The PDK used here is ASAP7 with modified .lib files: the timing, capacitance and power values were changed, while the .lef, .gds and wire RC files are unchanged. All results below are for the modified .lib, and differ from what the original PDK gives.

$ cat src/rtl/simd_program_sequencer.sv
// simd_program_sequencer
//   Loadable program driver and lane-wise result checker for the SIMD vector
//   processor. Issues one instruction per accepted cycle, compares the
//   processor result against per-step expected vectors and reports error
//   status (saturating count, first failing pc and lane mask).
//
// Optional feature: define SEQ_TRACE_EN to add a DEPTH-entry trace RAM that
//   captures `result` at each accepted step (read via trace_raddr/trace_rdata,
//   one-cycle latency). Undefined: trace_rdata is tied to 0.
//
// Ports:
//   clk, reset            rising-edge clock, async active-high reset
//   prog_we/addr/instr/expect/chk   program memory write port (IDLE/FIN only)
//   prog_len              steps to run (0..DEPTH), latched at start
//   start, abort, stall   run control
//   result                processor result, valid in the issue cycle
//   instruction, instr_valid   issued instruction (combinational from mem[pc])
//   pc, busy, done        run status
//   mismatch              one-cycle pulse after a failing compare
//   err_count, first_err_pc, first_err_lanes   error status
//   trace_raddr, trace_rdata   trace RAM read port
module simd_program_sequencer #(
  parameter int unsigned LANES  = 4,
  parameter int unsigned LANE_W = 32,
  parameter int unsigned DEPTH  = 16,
  parameter int unsigned ADDR_W = 4,
  parameter int unsigned ERR_W  = 8
) (
  input  logic                      clk,
  input  logic                      reset,
  input  logic                      prog_we,
  input  logic [ADDR_W-1:0]         prog_addr,
  input  logic [31:0]               prog_instr,
  input  logic [LANES*LANE_W-1:0]   prog_expect,
  input  logic                      prog_chk,
  input  logic [ADDR_W:0]           prog_len,
  input  logic                      start,
  input  logic                      abort,
  input  logic                      stall,
  input  logic [LANES*LANE_W-1:0]   result,
  output logic [31:0]               instruction,
  output logic                      instr_valid,
  output logic [ADDR_W-1:0]         pc,
  output logic                      busy,
  output logic                      done,
  output logic                      mismatch,
  output logic [ERR_W-1:0]          err_count,
  output logic [ADDR_W-1:0]         first_err_pc,
  output logic [LANES-1:0]          first_err_lanes,
  input  logic [ADDR_W-1:0]         trace_raddr,
  output logic [LANES*LANE_W-1:0]   trace_rdata
);

  localparam int unsigned VEC_W = LANES * LANE_W;
  localparam int unsigned LEN_W = ADDR_W + 1;

  typedef enum logic [1:0] {S_IDLE, S_RUN, S_FIN} state_t;

  state_t             state;
  logic [LEN_W-1:0]   len;
  logic [31:0]        mem_instr  [DEPTH];
  logic [VEC_W-1:0]   mem_expect [DEPTH];
  logic [DEPTH-1:0]   mem_chk;

  logic               step_acc_c;
  logic [LANES-1:0]   lane_fail_c;
  logic               step_fail_c;
  logic               last_step_c;
  logic               prog_wr_c;

  // A step retires on a clean edge in RUN; abort takes priority over it.
  assign step_acc_c  = (state == S_RUN) && !stall && !abort;
  assign step_fail_c = mem_chk[pc] && (|lane_fail_c);
  assign last_step_c = (LEN_W'(pc) == (len - LEN_W'(1)));
  assign prog_wr_c   = prog_we && (state != S_RUN) && (LEN_W'(prog_addr) < LEN_W'(DEPTH));

  // Per-lane compare of the live result against this step's expected vector.
  always_comb begin
    lane_fail_c = '0;
    for (int i = 0; i < LANES; i++) begin
      lane_fail_c[i] = (result[i*LANE_W +: LANE_W] != mem_expect[pc][i*LANE_W +: LANE_W]);
    end
  end

  // Instruction is presented in the same cycle the processor consumes it.
  assign instruction = (state == S_RUN) ? mem_instr[pc] : 32'd0;

  // Program storage, intentionally not reset.
  always_ff @(posedge clk) begin
    if (prog_wr_c) begin
      mem_instr[prog_addr]  <= prog_instr;
      mem_expect[prog_addr] <= prog_expect;
      mem_chk[prog_addr]    <= prog_chk;
    end
  end

  // Run control FSM with registered status outputs.
  always_ff @(posedge clk or posedge reset) begin
    if (reset) begin
      state           <= S_IDLE;
      len             <= '0;
      pc              <= '0;
      busy            <= 1'b0;
      done            <= 1'b0;
      instr_valid     <= 1'b0;
      mismatch        <= 1'b0;
      err_count       <= '0;
      first_err_pc    <= '0;
      first_err_lanes <= '0;
    end else begin
      mismatch <= 1'b0;
      unique case (state)
        S_IDLE, S_FIN: begin
          if (start) begin
            pc              <= '0;
            err_count       <= '0;
            first_err_pc    <= '0;
            first_err_lanes <= '0;
            len             <= (prog_len > LEN_W'(DEPTH)) ? LEN_W'(DEPTH) : prog_len;
            if (prog_len == '0) begin
              state       <= S_FIN;
              done        <= 1'b1;
              busy        <= 1'b0;
              instr_valid <= 1'b0;
            end else begin
              state       <= S_RUN;
              done        <= 1'b0;
              busy        <= 1'b1;
              instr_valid <= 1'b1;
            end
          end
        end
        S_RUN: begin
          if (abort) begin
            state       <= S_IDLE;
            busy        <= 1'b0;
            instr_valid <= 1'b0;
          end else if (step_acc_c) begin
            if (step_fail_c) begin
              mismatch <= 1'b1;
              if (err_count != '1) begin
                err_count <= err_count + ERR_W'(1);
              end
              if (err_count == '0) begin
                first_err_pc    <= pc;
                first_err_lanes <= lane_fail_c;
              end
            end
            if (last_step_c) begin
              state       <= S_FIN;
              busy        <= 1'b0;
              done        <= 1'b1;
              instr_valid <= 1'b0;
            end else begin
              pc <= pc + ADDR_W'(1);
            end
          end
        end
        default: state <= S_IDLE;
      endcase
    end
  end

`ifdef SEQ_TRACE_EN
  logic [VEC_W-1:0] trace_mem [DEPTH];

  // Capture the result of every retired step at its pc.
  always_ff @(posedge clk) begin
    if (step_acc_c) begin
      trace_mem[pc] <= result;
    end
  end

  // Registered read port, usable in any state.
  always_ff @(posedge clk) begin
    trace_rdata <= trace_mem[trace_raddr];
  end
`else
  logic unused_trace;
  assign unused_trace = ^trace_raddr;
  assign trace_rdata  = '0;
`endif

endmodule
$ cat config.mk
export PLATFORM = asap7
export DESIGN_NAME = simd_program_sequencer
export DESIGN_NICKNAME = d
export VERILOG_FILES = /design/src/rtl/simd_program_sequencer.sv
export SDC_FILE = /design/constraint.sdc
export NUM_CORES = 2
export LEC_CHECK = 0
export BC_NLDM_LIB_FILES = /design/modified/asap7sc7p5t_AO_RVT_FF_nldm_211120.lib /design/modified/asap7sc7p5t_INVBUF_RVT_FF_nldm_220122.lib /design/modified/asap7sc7p5t_OA_RVT_FF_nldm_211120.lib /design/modified/asap7sc7p5t_SIMPLE_RVT_FF_nldm_211120.lib /design/modified/asap7sc7p5t_SEQ_RVT_FF_nldm_220123.lib
export BUFFER_PORTS_ARGS = -buffer_cell BUFx2_ASAP7_75t_R
export CAP_MARGIN = 20
export CORE_MARGIN = 1.2
export CORE_UTILIZATION = 51
export CORNER = BC
export CTS_CLUSTER_SIZE = 14
export DETAILED_ROUTE_END_ITERATION = 6
export GPL_ROUTABILITY_DRIVEN = 0
export PLACE_DENSITY = 0.7
export RECOVER_POWER = 50
export SETUP_SLACK_MARGIN = 30.0
export SLEW_MARGIN = 20
export SYNTH_ARGS = -nofsm -noshare
export SYNTH_HDL_FRONTEND = slang
export SYNTH_SLANG_ARGS = --single-unit
$ cat constraint.sdc
# times in ps, capacitances in fF
create_clock -name clk -period 340 [get_ports clk]
set_input_delay 17 -clock clk [delete_from_list [all_inputs] [get_ports clk]]
set_output_delay 17 -clock clk [all_outputs]
set_load 2 [all_outputs]
$ cat asap7_excerpts/config.mk
# Excerpt of asap7/config.mk
# The design's config.mk overrides what is set with ?=.
export DONT_USE_CELLS          = *x1p*_ASAP7* *xp*_ASAP7*
export DONT_USE_CELLS          += SDF* ICG*
export PLACE_DENSITY ?= 0.60
export MIN_ROUTING_LAYER       ?= M2
export MIN_CLK_ROUTING_LAYER   ?= M4
export MAX_ROUTING_LAYER       ?= M7
$ cat asap7_excerpts/tech.lef
# Excerpt of asap7/lef/asap7_tech_1x_201209.lef
LAYER M2
  TYPE ROUTING ;
  DIRECTION HORIZONTAL ;
  WIDTH 0.018 ;
  PITCH 0.045 0.036 ;
END M2
LAYER M3
  TYPE ROUTING ;
  DIRECTION VERTICAL ;
  PITCH 0.036 ;
  WIDTH 0.018 ;
END M3
LAYER M4
  TYPE ROUTING ;
  DIRECTION HORIZONTAL ;
  PITCH 0.048 ;
  WIDTH 0.024 ;
END M4
LAYER M5
  TYPE ROUTING ;
  DIRECTION VERTICAL ;
  PITCH 0.048 ;
  WIDTH 0.024 ;
END M5
LAYER M6
  TYPE ROUTING ;
  DIRECTION HORIZONTAL ;
  PITCH 0.064 ;
  WIDTH 0.032 ;
END M6
LAYER M7
  TYPE ROUTING ;
  DIRECTION VERTICAL ;
  PITCH 0.064 ;
  WIDTH 0.032 ;
  TYPE ROUTING ;
  DIRECTION VERTICAL ;
END M7
# Excerpt of asap7/lef/asap7sc7p5t_28_R_1x_220121a.lef
SITE asap7sc7p5t
  CLASS CORE ;
  SIZE 0.054 BY 0.270 ;
END asap7sc7p5t
$ cat asap7_excerpts/setRC.tcl
# Excerpt of asap7/setRC.tcl
# Resistance in kohm and capacitance in fF, per um of wire. Final timing uses extracted values instead.
set_layer_rc -layer M2 -resistance 4.62311E-02 -capacitance 1.84542E-01
set_layer_rc -layer M3 -resistance 3.63251E-02 -capacitance 1.53955E-01
set_layer_rc -layer M4 -resistance 2.03083E-02 -capacitance 1.89434E-01
set_layer_rc -layer M5 -resistance 1.93005E-02 -capacitance 1.71593E-01
set_layer_rc -layer M6 -resistance 1.18619E-02 -capacitance 1.76146E-01
set_layer_rc -layer M7 -resistance 1.25311E-02 -capacitance 1.47030E-01
set_wire_rc -signal -resistance 3.23151E-02 -capacitance 1.73323E-01
set_wire_rc -clock -resistance 5.13971E-02 -capacitance 1.44549E-01
$ cat asap7_excerpts/modified/cells.lib
/* Modified .lib (not the original ASAP7 values) */
/* An excerpt, not the whole library; the values are the modified ones that the flow read. It holds,
   for a selection of cell families, the type with the most total area after synthesis. It also
   covers part of the worst setup path after layout. Delay tables are given for some arcs of that
   path, cut to the rows and columns near its slews and loads. Where several tables fit an arc's
   edges, the slowest sets its delay; tables that set no delay on this path are left out. The other
   tables are samples, cut to their first index points. All files have the units and conditions of
   the first. Everything else is left out. */
/* /design/modified/asap7sc7p5t_AO_RVT_FF_nldm_211120.lib (modified) */
library (asap7sc7p5t_AO_RVT_FF_nldm_211120) {
  delay_model : table_lookup;
  capacitive_load_unit (1,ff);
  leakage_power_unit : "1pW";
  time_unit : "1ps";
  voltage_unit : "1V";
  nom_voltage : 0.77;
  lu_table_template (delay_template_7x7_x1) {
    variable_1 : input_net_transition;
    variable_2 : total_output_net_capacitance;
  }
  power_lut_template (power_template_7x7_x1) {
    variable_1 : input_transition_time;
    variable_2 : total_output_net_capacitance;
  }
  cell (AO21x1_ASAP7_75t_R) {
    area : 0.08748;
    leakage_power () {
      value : 118.102;
    }
    pin (Y) {
      direction : output;
      function : "(A1 * A2) + (B)";
      internal_power () {
        related_pin : "B";
        when : "(!A1 * !A2)";
        rise_power (power_template_7x7_x1) {
          index_1 ("5, 10, 20");
          index_2 ("0.72, 1.44");
          values ( \
            "0.224213, 0.234761", \
            "0.213448, 0.222127", \
            "0.207144, 0.215012" \
          );
        }
      }
    }
    pin (A1) {
      direction : input;
      capacitance : 0.589008;
    }
    pin (A2) {
      direction : input;
      capacitance : 0.602464;
    }
    pin (B) {
      direction : input;
      capacitance : 0.60274;
    }
  }
  cell (AO33x2_ASAP7_75t_R) {
    area : 0.1458;
    pin (Y) {
      direction : output;
      function : "(A1 * A2 * A3) + (B1 * B2 * B3)";
      timing () {
        related_pin : "B1";
        timing_sense : positive_unate;
        timing_type : combinational;
        when : "(A1 * A2 * !A3 * B2 * B3)";
        cell_fall (delay_template_7x7_x1) {
          index_1 ("5, 10, 20");
          index_2 ("1.44, 2.88");
          values ( \
            "14.7144, 16.2933", \
            "15.3722, 16.9707", \
            "16.905, 18.5009" \
          );
        }
      }
    }
    pin (A1) {
      direction : input;
      capacitance : 0.518559;
    }
    pin (A2) {
      direction : input;
      capacitance : 0.457396;
    }
    pin (A3) {
      direction : input;
      capacitance : 0.489143;
    }
    pin (B1) {
      direction : input;
      capacitance : 0.550393;
    }
    pin (B2) {
      direction : input;
      capacitance : 0.495037;
    }
    pin (B3) {
      direction : input;
      capacitance : 0.51535;
    }
  }
}
/* /design/modified/asap7sc7p5t_INVBUF_RVT_FF_nldm_220122.lib (modified) */
library (asap7sc7p5t_INVBUF_RVT_FF_nldm_211120) {
  lu_table_template (delay_template_7x7_x1) {
    variable_1 : input_net_transition;
    variable_2 : total_output_net_capacitance;
  }
  cell (BUFx2_ASAP7_75t_R) {
    area : 0.0729;
    leakage_power () {
      value : 212.228;
    }
    pin (Y) {
      direction : output;
      function : "A";
    }
    pin (A) {
      direction : input;
      capacitance : 0.392389;
    }
  }
  cell (BUFx6f_ASAP7_75t_R) {
    area : 0.1458;
    pin (Y) {
      direction : output;
      function : "A";
      timing () {
        related_pin : "A";
        timing_sense : positive_unate;
        timing_type : combinational;
        cell_rise (delay_template_7x7_x1) {
          index_1 ("5, 10, 20");
          index_2 ("5.76, 11.52, 23.04, 46.08");
          values ( \
            "6.56793, 8.06606, 10.8176, 16.1524", \
            "7.3671, 8.85222, 11.6027, 16.9195", \
            "8.67005, 10.1616, 12.9287, 18.2564" \
          );
        }
      }
    }
    pin (A) {
      direction : input;
      capacitance : 0.906549;
    }
  }
  cell (INVx1_ASAP7_75t_R) {
    area : 0.04374;
    leakage_power () {
      value : 81.2143;
    }
    pin (Y) {
      direction : output;
      function : "!A";
    }
    pin (A) {
      direction : input;
      capacitance : 0.451253;
    }
  }
  cell (INVx3_ASAP7_75t_R) {
    area : 0.0729;
    pin (Y) {
      direction : output;
      function : "!A";
      timing () {
        related_pin : "A";
        timing_sense : negative_unate;
        timing_type : combinational;
        cell_fall (delay_template_7x7_x1) {
          index_1 ("10, 20, 40");
          index_2 ("1.44, 2.88");
          values ( \
            "3.61356, 4.79043", \
            "4.48343, 6.0954", \
            "5.56288, 7.67868" \
          );
        }
      }
    }
    pin (A) {
      direction : input;
      capacitance : 1.29324;
    }
  }
}
/* /design/modified/asap7sc7p5t_OA_RVT_FF_nldm_211120.lib (modified) */
library (asap7sc7p5t_OA_RVT_FF_nldm_211120) {
  lu_table_template (delay_template_7x7_x1) {
    variable_1 : input_net_transition;
    variable_2 : total_output_net_capacitance;
  }
  cell (OA211x2_ASAP7_75t_R) {
    area : 0.11664;
    leakage_power () {
      value : 221.937;
    }
    pin (Y) {
      direction : output;
      function : "(A1 * B * C) + (A2 * B * C)";
      timing () {
        related_pin : "C";
        timing_sense : positive_unate;
        timing_type : combinational;
        when : "(A1 * A2 * B)";
        cell_fall (delay_template_7x7_x1) {
          index_1 ("160, 320");
          index_2 ("1.44, 2.88");
          values ( \
            "33.6195, 35.2969", \
            "46.4298, 48.3171" \
          );
        }
      }
    }
    pin (A1) {
      direction : input;
      capacitance : 0.367993;
    }
    pin (A2) {
      direction : input;
      capacitance : 0.387885;
    }
    pin (B) {
      direction : input;
      capacitance : 0.297172;
    }
    pin (C) {
      direction : input;
      capacitance : 0.304137;
    }
  }
}
/* /design/modified/asap7sc7p5t_SIMPLE_RVT_FF_nldm_211120.lib (modified) */
library (asap7sc7p5t_SIMPLE_RVT_FF_nldm_250407) {
  lu_table_template (delay_template_7x7) {
    variable_1 : input_net_transition;
    variable_2 : total_output_net_capacitance;
  }
  power_lut_template (power_template_7x7) {
    variable_1 : input_transition_time;
    variable_2 : total_output_net_capacitance;
  }
  cell (AND2x2_ASAP7_75t_R) {
    area : 0.08748;
    cell_leakage_power : 264.116;
    leakage_power () {
      value : 264.116;
    }
    pin (Y) {
      direction : output;
      function : "(A * B)";
      timing () {
        related_pin : "A";
        timing_sense : positive_unate;
        timing_type : combinational;
        cell_rise (delay_template_7x7) {
          index_1 ("5, 10");
          index_2 ("1.44, 2.88, 5.76");
          values ( \
            "11.288, 13.2209, 16.5551", \
            "12.0415, 13.9725, 17.3023" \
          );
        }
      }
    }
    pin (A) {
      direction : input;
      capacitance : 0.401524;
    }
    pin (B) {
      direction : input;
      capacitance : 0.409678;
    }
  }
  cell (NAND2x1_ASAP7_75t_R) {
    area : 0.08748;
    cell_leakage_power : 95.6599;
    leakage_power () {
      value : 95.6599;
    }
    pin (Y) {
      direction : output;
      function : "(!A) + (!B)";
      timing () {
        related_pin : "A";
        timing_sense : negative_unate;
        timing_type : combinational;
        cell_rise (delay_template_7x7) {
          index_1 ("5, 10");
          index_2 ("0.72, 1.44, 2.88");
          values ( \
            "7.28964, 9.17177, 12.8303", \
            "8.83034, 10.7237, 14.4072" \
          );
        }
      }
    }
    pin (A) {
      direction : input;
      capacitance : 0.733706;
    }
    pin (B) {
      direction : input;
      capacitance : 0.734774;
    }
  }
  cell (NOR2x1_ASAP7_75t_R) {
    area : 0.08748;
    cell_leakage_power : 87.1585;
    leakage_power () {
      value : 87.1585;
    }
    pin (Y) {
      direction : output;
      function : "(!A * !B)";
      timing () {
        related_pin : "A";
        timing_sense : negative_unate;
        timing_type : combinational;
        cell_rise (delay_template_7x7) {
          index_1 ("5, 10");
          index_2 ("0.72, 1.44, 2.88");
          values ( \
            "3.36357, 4.30004, 6.13166", \
            "3.96774, 4.9341, 6.77489" \
          );
        }
      }
      internal_power () {
        related_pin : "B";
        rise_power (power_template_7x7) {
          index_1 ("5, 10, 20");
          index_2 ("0.72, 1.44, 2.88");
          values ( \
            "0.909132, 0.930142, 0.94704", \
            "0.885773, 0.903196, 0.926158", \
            "0.881645, 0.890485, 0.905129" \
          );
        }
      }
    }
    pin (A) {
      direction : input;
      capacitance : 0.838869;
    }
    pin (B) {
      direction : input;
      capacitance : 0.850226;
    }
  }
  cell (OR3x1_ASAP7_75t_R) {
    area : 0.08748;
    cell_leakage_power : 170.368;
    leakage_power () {
      value : 170.368;
    }
    pin (Y) {
      direction : output;
      function : "(A) + (B) + (C)";
      timing () {
        related_pin : "B";
        timing_sense : positive_unate;
        timing_type : combinational;
        cell_fall (delay_template_7x7) {
          index_1 ("5, 10");
          index_2 ("1.44, 2.88");
          values ( \
            "11.1085, 13.2802", \
            "11.6446, 13.8137" \
          );
        }
      }
    }
    pin (A) {
      direction : input;
      capacitance : 0.424902;
    }
    pin (B) {
      direction : input;
      capacitance : 0.398572;
    }
    pin (C) {
      direction : input;
      capacitance : 0.420074;
    }
  }
  cell (TIEHIx1_ASAP7_75t_R) {
    area : 0.04374;
    cell_leakage_power : 1.70375;
    leakage_power () {
      value : 1.70375;
    }
    pin (H) {
      direction : output;
      function : "1";
    }
  }
  cell (XOR2x2_ASAP7_75t_R) {
    area : 0.16038;
    cell_leakage_power : 272.856;
    leakage_power () {
      value : 272.856;
    }
    pin (Y) {
      direction : output;
      function : "(A * !B) + (!A * B)";
      timing () {
        related_pin : "A";
        timing_sense : non_unate;
        timing_type : combinational;
        cell_rise (delay_template_7x7) {
          index_1 ("5, 10");
          index_2 ("1.44, 2.88, 5.76");
          values ( \
            "12.2049, 13.5708, 15.896", \
            "12.9801, 14.3483, 16.673" \
          );
        }
      }
    }
    pin (A) {
      direction : input;
      capacitance : 0.657245;
    }
    pin (B) {
      direction : input;
      capacitance : 0.713948;
    }
  }
}
/* /design/modified/asap7sc7p5t_SEQ_RVT_FF_nldm_220123.lib (modified) */
library (asap7sc7p5t_SEQ_RVT_FF_nldm_220123) {
  lu_table_template (delay_template_7x7) {
    variable_1 : input_net_transition;
    variable_2 : total_output_net_capacitance;
  }
  power_lut_template (passive_power_template_7x1) {
    variable_1 : input_transition_time;
  }
  cell (DFFASRHQNx1_ASAP7_75t_R) {
    area : 0.37908;
    pin (QN) {
      direction : output;
      function : "IQN";
      timing () {
        related_pin : "CLK";
        timing_sense : non_unate;
        timing_type : rising_edge;
        cell_rise (delay_template_7x7) {
          index_1 ("5, 10");
          index_2 ("0.72, 1.44");
          values ( \
            "23.6441, 25.9045", \
            "24.6138, 26.8806" \
          );
        }
      }
    }
    pin (CLK) {
      direction : input;
      capacitance : 0.452837;
    }
    pin (D) {
      direction : input;
      capacitance : 0.561086;
    }
    pin (RESETN) {
      direction : input;
      capacitance : 0.722618;
    }
    pin (SETN) {
      direction : input;
      capacitance : 1.04801;
    }
    ff (IQN,IQNN) {
      clear : "!SETN";
      clocked_on : "CLK";
      next_state : "!D";
      preset : "!RESETN";
    }
  }
  cell (DFFHQNx1_ASAP7_75t_R) {
    area : 0.2916;
    leakage_power () {
      value : 337.564;
    }
    pin (QN) {
      direction : output;
      function : "IQN";
    }
    pin (CLK) {
      direction : input;
      capacitance : 0.469809;
      internal_power () {
        when : "(!D * !QN)";
        fall_power (passive_power_template_7x1) {
          index_1 ("5, 10");
          values ( \
            "1.08761, 1.07883" \
          );
        }
      }
    }
    pin (D) {
      direction : input;
      capacitance : 0.559215;
    }
    ff (IQN,IQNN) {
      clocked_on : "CLK";
      next_state : "!D";
    }
  }
}
# results with the modified .lib
After elaboration in Yosys (flattened, before gate mapping)
Memories as Yosys holds them, arrays and structs flattened.
Index checks and enable logic that the tools add are counted.
- add/sub/neg operators: 3
- order comparisons: 4
- eq/ne operators: 19
- mux-type cells: 52
- reduce and logical (&&, ||, !) cells: 20
- operators by type and width (cell ; count):
    32-bit inequality test ; 4
    4-bit 2-to-1 mux ; 12
    8-bit 2-to-1 mux ; 5
    32-bit 2-to-1 mux ; 1
    4-bit one-hot mux with 2 select lines ; 3
    1-bit 2-to-1 mux ; 18
    16-bit bitwise mux ; 1
    8-bit one-hot mux with 2 select lines ; 1
    2-bit inequality test, second input constant ; 6
    6-bit AND reduction ; 2
    4-bit by 5-bit < comparator with 1-bit output, second input constant ; 2
    2-bit 2-to-1 mux ; 5
    5-bit AND reduction ; 2
    8-bit by 1-bit adder with 8-bit output, second input constant ; 1
    8-bit logical NOT ; 1
    8-bit inequality test, second input constant ; 1
    2-bit by 1-bit inequality test with 1-bit output, second input constant ; 3
    3-bit inequality test, second input constant ; 2
    4-bit by 5-bit equality test with 1-bit output ; 1
    5-bit greater-than comparator, second input constant ; 1
    1-bit logical AND ; 5
    5-bit logical NOT ; 1
    5-bit 2-to-1 mux ; 1
    5-bit by 1-bit subtractor with 5-bit output, second input constant ; 1
    16 further kinds ; 18
- flip-flop bits (word level): 46
- RAM bits: 2560
- input bits: 308
- word-level logic and storage cells: 110
- memories kept: 2
- memories (memory ; depth ; bits a word ; rd ports ; clocked after memory_dff ; wr ports ; RTL line ; RTL):
    mem_expect ; 16 ; 128 ; 1 ; 0 ; 1 ; 62 ; logic [VEC_W-1:0] mem_expect [DEPTH];
    mem_instr ; 16 ; 32 ; 1 ; 0 ; 1 ; 61 ; logic [31:0] mem_instr [DEPTH];

Depth between registers and ports, before layout
An unclocked memory read counts as a cell.
- depth after elaboration: 8
- mapped depth: 19
- depth with buffers taken out: 12

Least setup slack after synthesis
Ideal clock, no wire load.
- path kind: register to register
- start point: register pc[1]
- end point: register err_count[2]
- arrival time: 196.2 ps
- data required time: 337.3 ps
- setup slack: 141.1 ps
- stages on the path, launching flop included: 18
- buffers on the path: 6
- period minus slack after synthesis: 198.9 ps
- path through: DFFASRHQNx1 BUFx6f BUFx6f BUFx2 BUFx2 OA211x2 OA33x2 NAND2x1 XNOR2x2 OR4x1 OR4x1 OR4x1 OR5x1 BUFx6f AND3x2 AND4x1 OR3x1 BUFx3
- cells in the longest elaborated chain, start to end: 6
- elaborated cells on any way between the ends: 11
- those cells by class: eq/ne: 5; mux: 2; reduce/logical: 3; memory: 1
- RTL lines (what ; RTL line ; RTL):
    start: declaration ; 43 ; output logic [ADDR_W-1:0] pc,
    start signal: assignment ; 155 ; pc <= pc + ADDR_W'(1);
    memory read 16 x 128 bit ; -- ;
    32-bit inequality test ; 81 ; lane_fail_c[i] = (result[i*LANE_W +: LANE_W] != mem_expect[pc][i*LANE_W +: LANE_W]);
    4-bit OR reduction ; 73 ; assign step_fail_c = mem_chk[pc] && (|lane_fail_c);
    1-bit logical AND (*) ; 73 ;
    2-bit inequality test (no line) (*) ; -- ;
    6-bit AND reduction (no line) (*) ; -- ;
    end signal: assignment ; 142 ; err_count <= err_count + ERR_W'(1);
    end: declaration ; 47 ; output logic [ERR_W-1:0] err_count,
Mark *: on every way between the ends. The rest lies on a longest branch, timed or not. The select of a mux whose other input is x is not followed.
A chain may end at the register's enable or synchronous reset.

Worst setup path in the final report
- start point: register pc[1]
- end point: output port instruction[8]
- cells in the longest elaborated chain, start to end: 2
- RTL lines (what ; RTL line ; RTL):
    memory read 16 x 32 bit ; -- ;
    32-bit 2-to-1 mux ; 86 ; assign instruction = (state == S_RUN) ? mem_instr[pc] : 32'd0;
    end: declaration ; 41 ; output logic [31:0] instruction,
No other way between the ends.

The excerpt's cells in the synthesized netlist
- cells by type (cell type ; count ; total area (µm²)):
    DFFHQNx1 ; 2576 ; 751.162
    AO21x1 ; 3017 ; 263.927
    NOR2x1 ; 2597 ; 227.186
    BUFx2 ; 1454 ; 105.997
    NAND2x1 ; 1044 ; 91.329
    OA211x2 ; 693 ; 80.832
    AND2x2 ; 443 ; 38.754
    INVx1 ; 727 ; 31.799
    OR3x1 ; 214 ; 18.721
    AO33x2 ; 96 ; 13.997
    XOR2x2 ; 72 ; 11.547
    DFFASRHQNx1 ; 30 ; 11.372
    BUFx6f ; 9 ; 1.312
    INVx3 ; 2 ; 0.146
    TIEHIx1 ; 1 ; 0.044
    other types (32) ; 1099 ; 124.557
    total ; 14074 ; 1772.680

Slew, load and delay along the final worst setup path
With extracted wires. A load is pins plus wire; the timer also models wire resistance, so a delay can differ from the table's value at that load.
- path kind: register to output
- clock arrival at the launching flip-flop: 48.4 ps
- arcs (cell type ; pins ; edges ; input wire delay (ps) ; input slew (ps) ; output load (fF) ; cell delay (ps)):
    DFFASRHQNx1 ; CLK -> QN ; rise -> rise ; 0.0 ; 6.6 ; 1.14 ; 25.2
    BUFx6f ; A -> Y ; rise -> rise ; 0.1 ; 10.4 ; 5.91 ; 6.8
    BUFx6f ; A -> Y ; rise -> rise ; 2.0 ; 8.1 ; 36.84 ; 8.3
    INVx3 ; A -> Y ; rise -> fall ; 8.3 ; 34.7 ; 1.82 ; 5.7
    BUFx6f ; A -> Y ; fall -> fall ; 0.1 ; 7.5 ; 121.94 ; 16.3
    OA211x2 ; C -> Y ; fall -> fall ; 104.7 ; 327.0 ; 0.50 ; 45.7
    OR3x1 ; B -> Y ; fall -> fall ; 0.0 ; 8.4 ; 1.65 ; 11.7
    AO33x2 ; B1 -> Y ; fall -> fall ; 0.3 ; 7.5 ; 1.11 ; 14.6
    BUFx2 ; A -> Y ; fall -> fall ; 0.2 ; 6.3 ; 2.57 ; 7.8
- arrival time: 306.7 ps
- data required time: 323.0 ps
- setup slack: 16.3 ps

# results with the modified .lib
==> results.cfg <==
[outcome]
status = finished, violations left
violations = max-slew violations

[sta]
tightest_slew_ps = 333
setup_tns_ps = 0
drv_slew = 21
setup_viol = 0
clock_skew_ps = 6.90
setup_ws_ps = 16.3
min_period_ps = 324
worst_slew_margin_rel_pct = -4.16
rsz0062_at_grt = no
hold_violations = 0
max_clock_freq_ghz = 3.09
whs_ps = 13.0
post-route-period-util_pct = 95.2

[critical_path]
cp_cell_sequence = BUFx6f -> BUFx6f -> INVx3 -> BUFx6f -> OA211x2 -> OR3x1 -> AO33x2 -> BUFx2
worstSetupStartpointType = flop
cpPeakStageDelay_ps = 46
crit_path_frequent_cell = BUFx6f
cp.required_ps = 323
cp.arrival_ps = 307
worst_setup_path_end_kind = primary output
worst_r2r_endpoint = mem_expect[3][91]
setup.worst_path.end = instruction[8]
ff2ff_setup_slack_ps = 23
slowest_stage = OA211x2
path_delay_family = compound AO/OA/AOI/OAI gates
crit_start = pc[1]
crit_cells = 8
ff2ff_path_depth = 8
path_class = reg -> out
crit_buf_inv = 5
worstPathMaxFanout = 140
r2r-start = state[1]

[power_and_ir_drop]
p_switching_mw = 16.0
pwr-share-comb_pct = 38.8
p_seq_share_pct = 41.3
leakage_nw = 2530
swShare_pct = 19.8
ir_drop_mv = 15.0
internal-power_mw = 64.9
power_mw = 80.9
p_per_area_nw_per_um2 = 41400
pwr-share-clk_pct = 19.9

[finish]
regArea_um2 = 763
final_cell_area_um2 = 1950
syn_to_final_growth_pct = 10.2
final_common_cell = AO21x1
post_route_cells_drive_above_1_share_pct = 26.6
fin_nets = 15395
fin_cells = 15760
nFillCells = 16768
multiInputGateArea_um2 = 863
diodes = 0
fin_util_pct = 56.6
final_cell_mix = 3017 x AO21x1, 2596 x NOR2x1, 2576 x DFFHQNx1, 2001 x BUFx2, 1043 x NAND2x1

[synthesis]
synth_cell_types = 47
yosysSeqAreaShare_pct = 43.0
synthesis.instances = 14074
synthArstFlopShare_pct = 1.15
syn-cell-area_um2 = 1770
avgSynthCellArea_um2 = 0.126
ys_ff_latch = 2606
synthFlopType = DFFHQNx1
yosys_warnings = 1

[floorplan]
die-height_um = 61.4
boundaryPins = 492
dieArea_um2 = 3760
initial_core_util_pct = 51.4
coreArea_um2 = 3450
die_w_um = 61.4
rows = 217

[clock_network]
clockRootBuffer = BUFx16f
insertion_delay_ps = 53
cts_max_level = 4
cts_tree = done
cts.sink_count = 2606
clk_pin_slew_ps = 7
cts_buffers = 208
clock_path_buffers = 4

[detailed_routing]
dr.pass1.iters = 4
vias = 128129
drt.antenna.violating_nets = 0
post_drt_wl_per_cell_um = 2.86
wl_um = 45100
vias_per_cell = 8.13
drtIter0Drc = 2750
drc = 0

[global_routing]
grt.overflow.total = 0
grt_pass1_vias = 115119
grt_pass1_wl_um = 66200
grt_max_degree = 160
grt_util_all_layers_pct = 13.8

[placed_design]
placed_cell_area_um2 = 1760
place_inst = 14023
post-place-ws_ps = 45.5
detailed_place_hpwl_um = 27200
io_buffer_count = 359

[min_path]
hp-class = in -> reg
hold_start = result[120]

[job]
drv_cap = 0
[state kept, by name, summed over array words and instances, names as in the netlist, 2 cells and up]
signal,cells
pc,4
first_err_pc,4
len,5
mem_instr,512
mem_expect,2048
mem_chk,16
state,2
first_err_lanes,4
err_count,8
[power groups by stage]
stage,Sequential (mW),Combinational [mW],Clock [mW]
floorplan,33.3,27.9,0
global placement,33.6,29.4,0
detailed placement,33.7,29.7,0
CTS,33.4,30.9,16.1
global route,33.7,32.3,16.5
finish,33.4,31.4,16.1
[worst reg2reg max path, stage by stage (launching register included)]
cell and delay, ps:
DFFASRHQNx1 33, NAND2x1 54, AND4x1 35, AND3x1 81, BUFx6f 28, BUFx6f 48, NOR2x1 18, AO21x1 8
BUFx2 6
[synthesized netlist by cell type, types with 72 or more instances]
cell type	n	area (um2)
AND2x2	443	38.8
AND3x1	90	7.87
AO21x1	3017	264
AO22x1	91	11.9
AO33x2	96	14.0
BUFx2	1454	106
BUFx3	74	6.47
DFFHQNx1	2576	751
INVx1	727	31.8
NAND2x1	1044	91.3
NOR2x1	2597	227
OA211x2	693	80.8
OA21x2	125	12.8
OAI21x1	180	21.0
OR2x2	87	7.61
OR3x1	214	18.7
OR4x1	120	12.2
XOR2x2	72	11.5
[what timing repair did]
item	CTS	global route
gates resized for setup	0	14
hold endpoints to repair	2616	0
setup endpoints to repair	0	27
hold buffers	1497	0
setup buffers	0	7
[worst min path at each step]
stage	slack [ps]	endpoint	depth (start not counted)
floorplan	20	first_err_lanes[1]	1
global placement	21	first_err_lanes[1]	1
detailed placement	21	first_err_lanes[2]	1
CTS	0.01	mem_expect[5][105]	8
global route	8	mem_expect[2][105]	8
finish	13	first_err_lanes[3]	8
[cell families (layout without fill, tap and decap cells)]
kind of cell / count (synthesis) / after routing / synth area share [%]
xor+xnor: 120 / 120 / 1.09
buf+inv: 2280 / 3157 / 8.31
simple gates: 4674 / 4674 / 23.3
compound gates: 4392 / 4392 / 24.3
flops: 2606 / 2606 / 43.0
other cells: 2 / 158 / 0.00493
[routing by layer]
layer | global-route usage (%) | routed length [um] | vias up
M2 | 32.6 | 16300 | 70121
M4 | 2.79 | 5390 | 893
M6 | 0 | 11 | 2
M5 | 2.42 | 1160 | 12
M1 | - | - | 48239
M7 | 0.0219 | 8 | -
M3 | 29.0 | 22300 | 8862
[final cells by class]
type	count	area share [%]
multi-input combinational	9186	44.2
tap	653	0.975
inverter	730	1.65
clock buffer	218	4.63
sequential	2606	39.0
timing repair buffer	2197	8.98
clock inverter	12	0.191
tie	158	0.354
No activity file was read; power rests on OpenSTA's default activity.
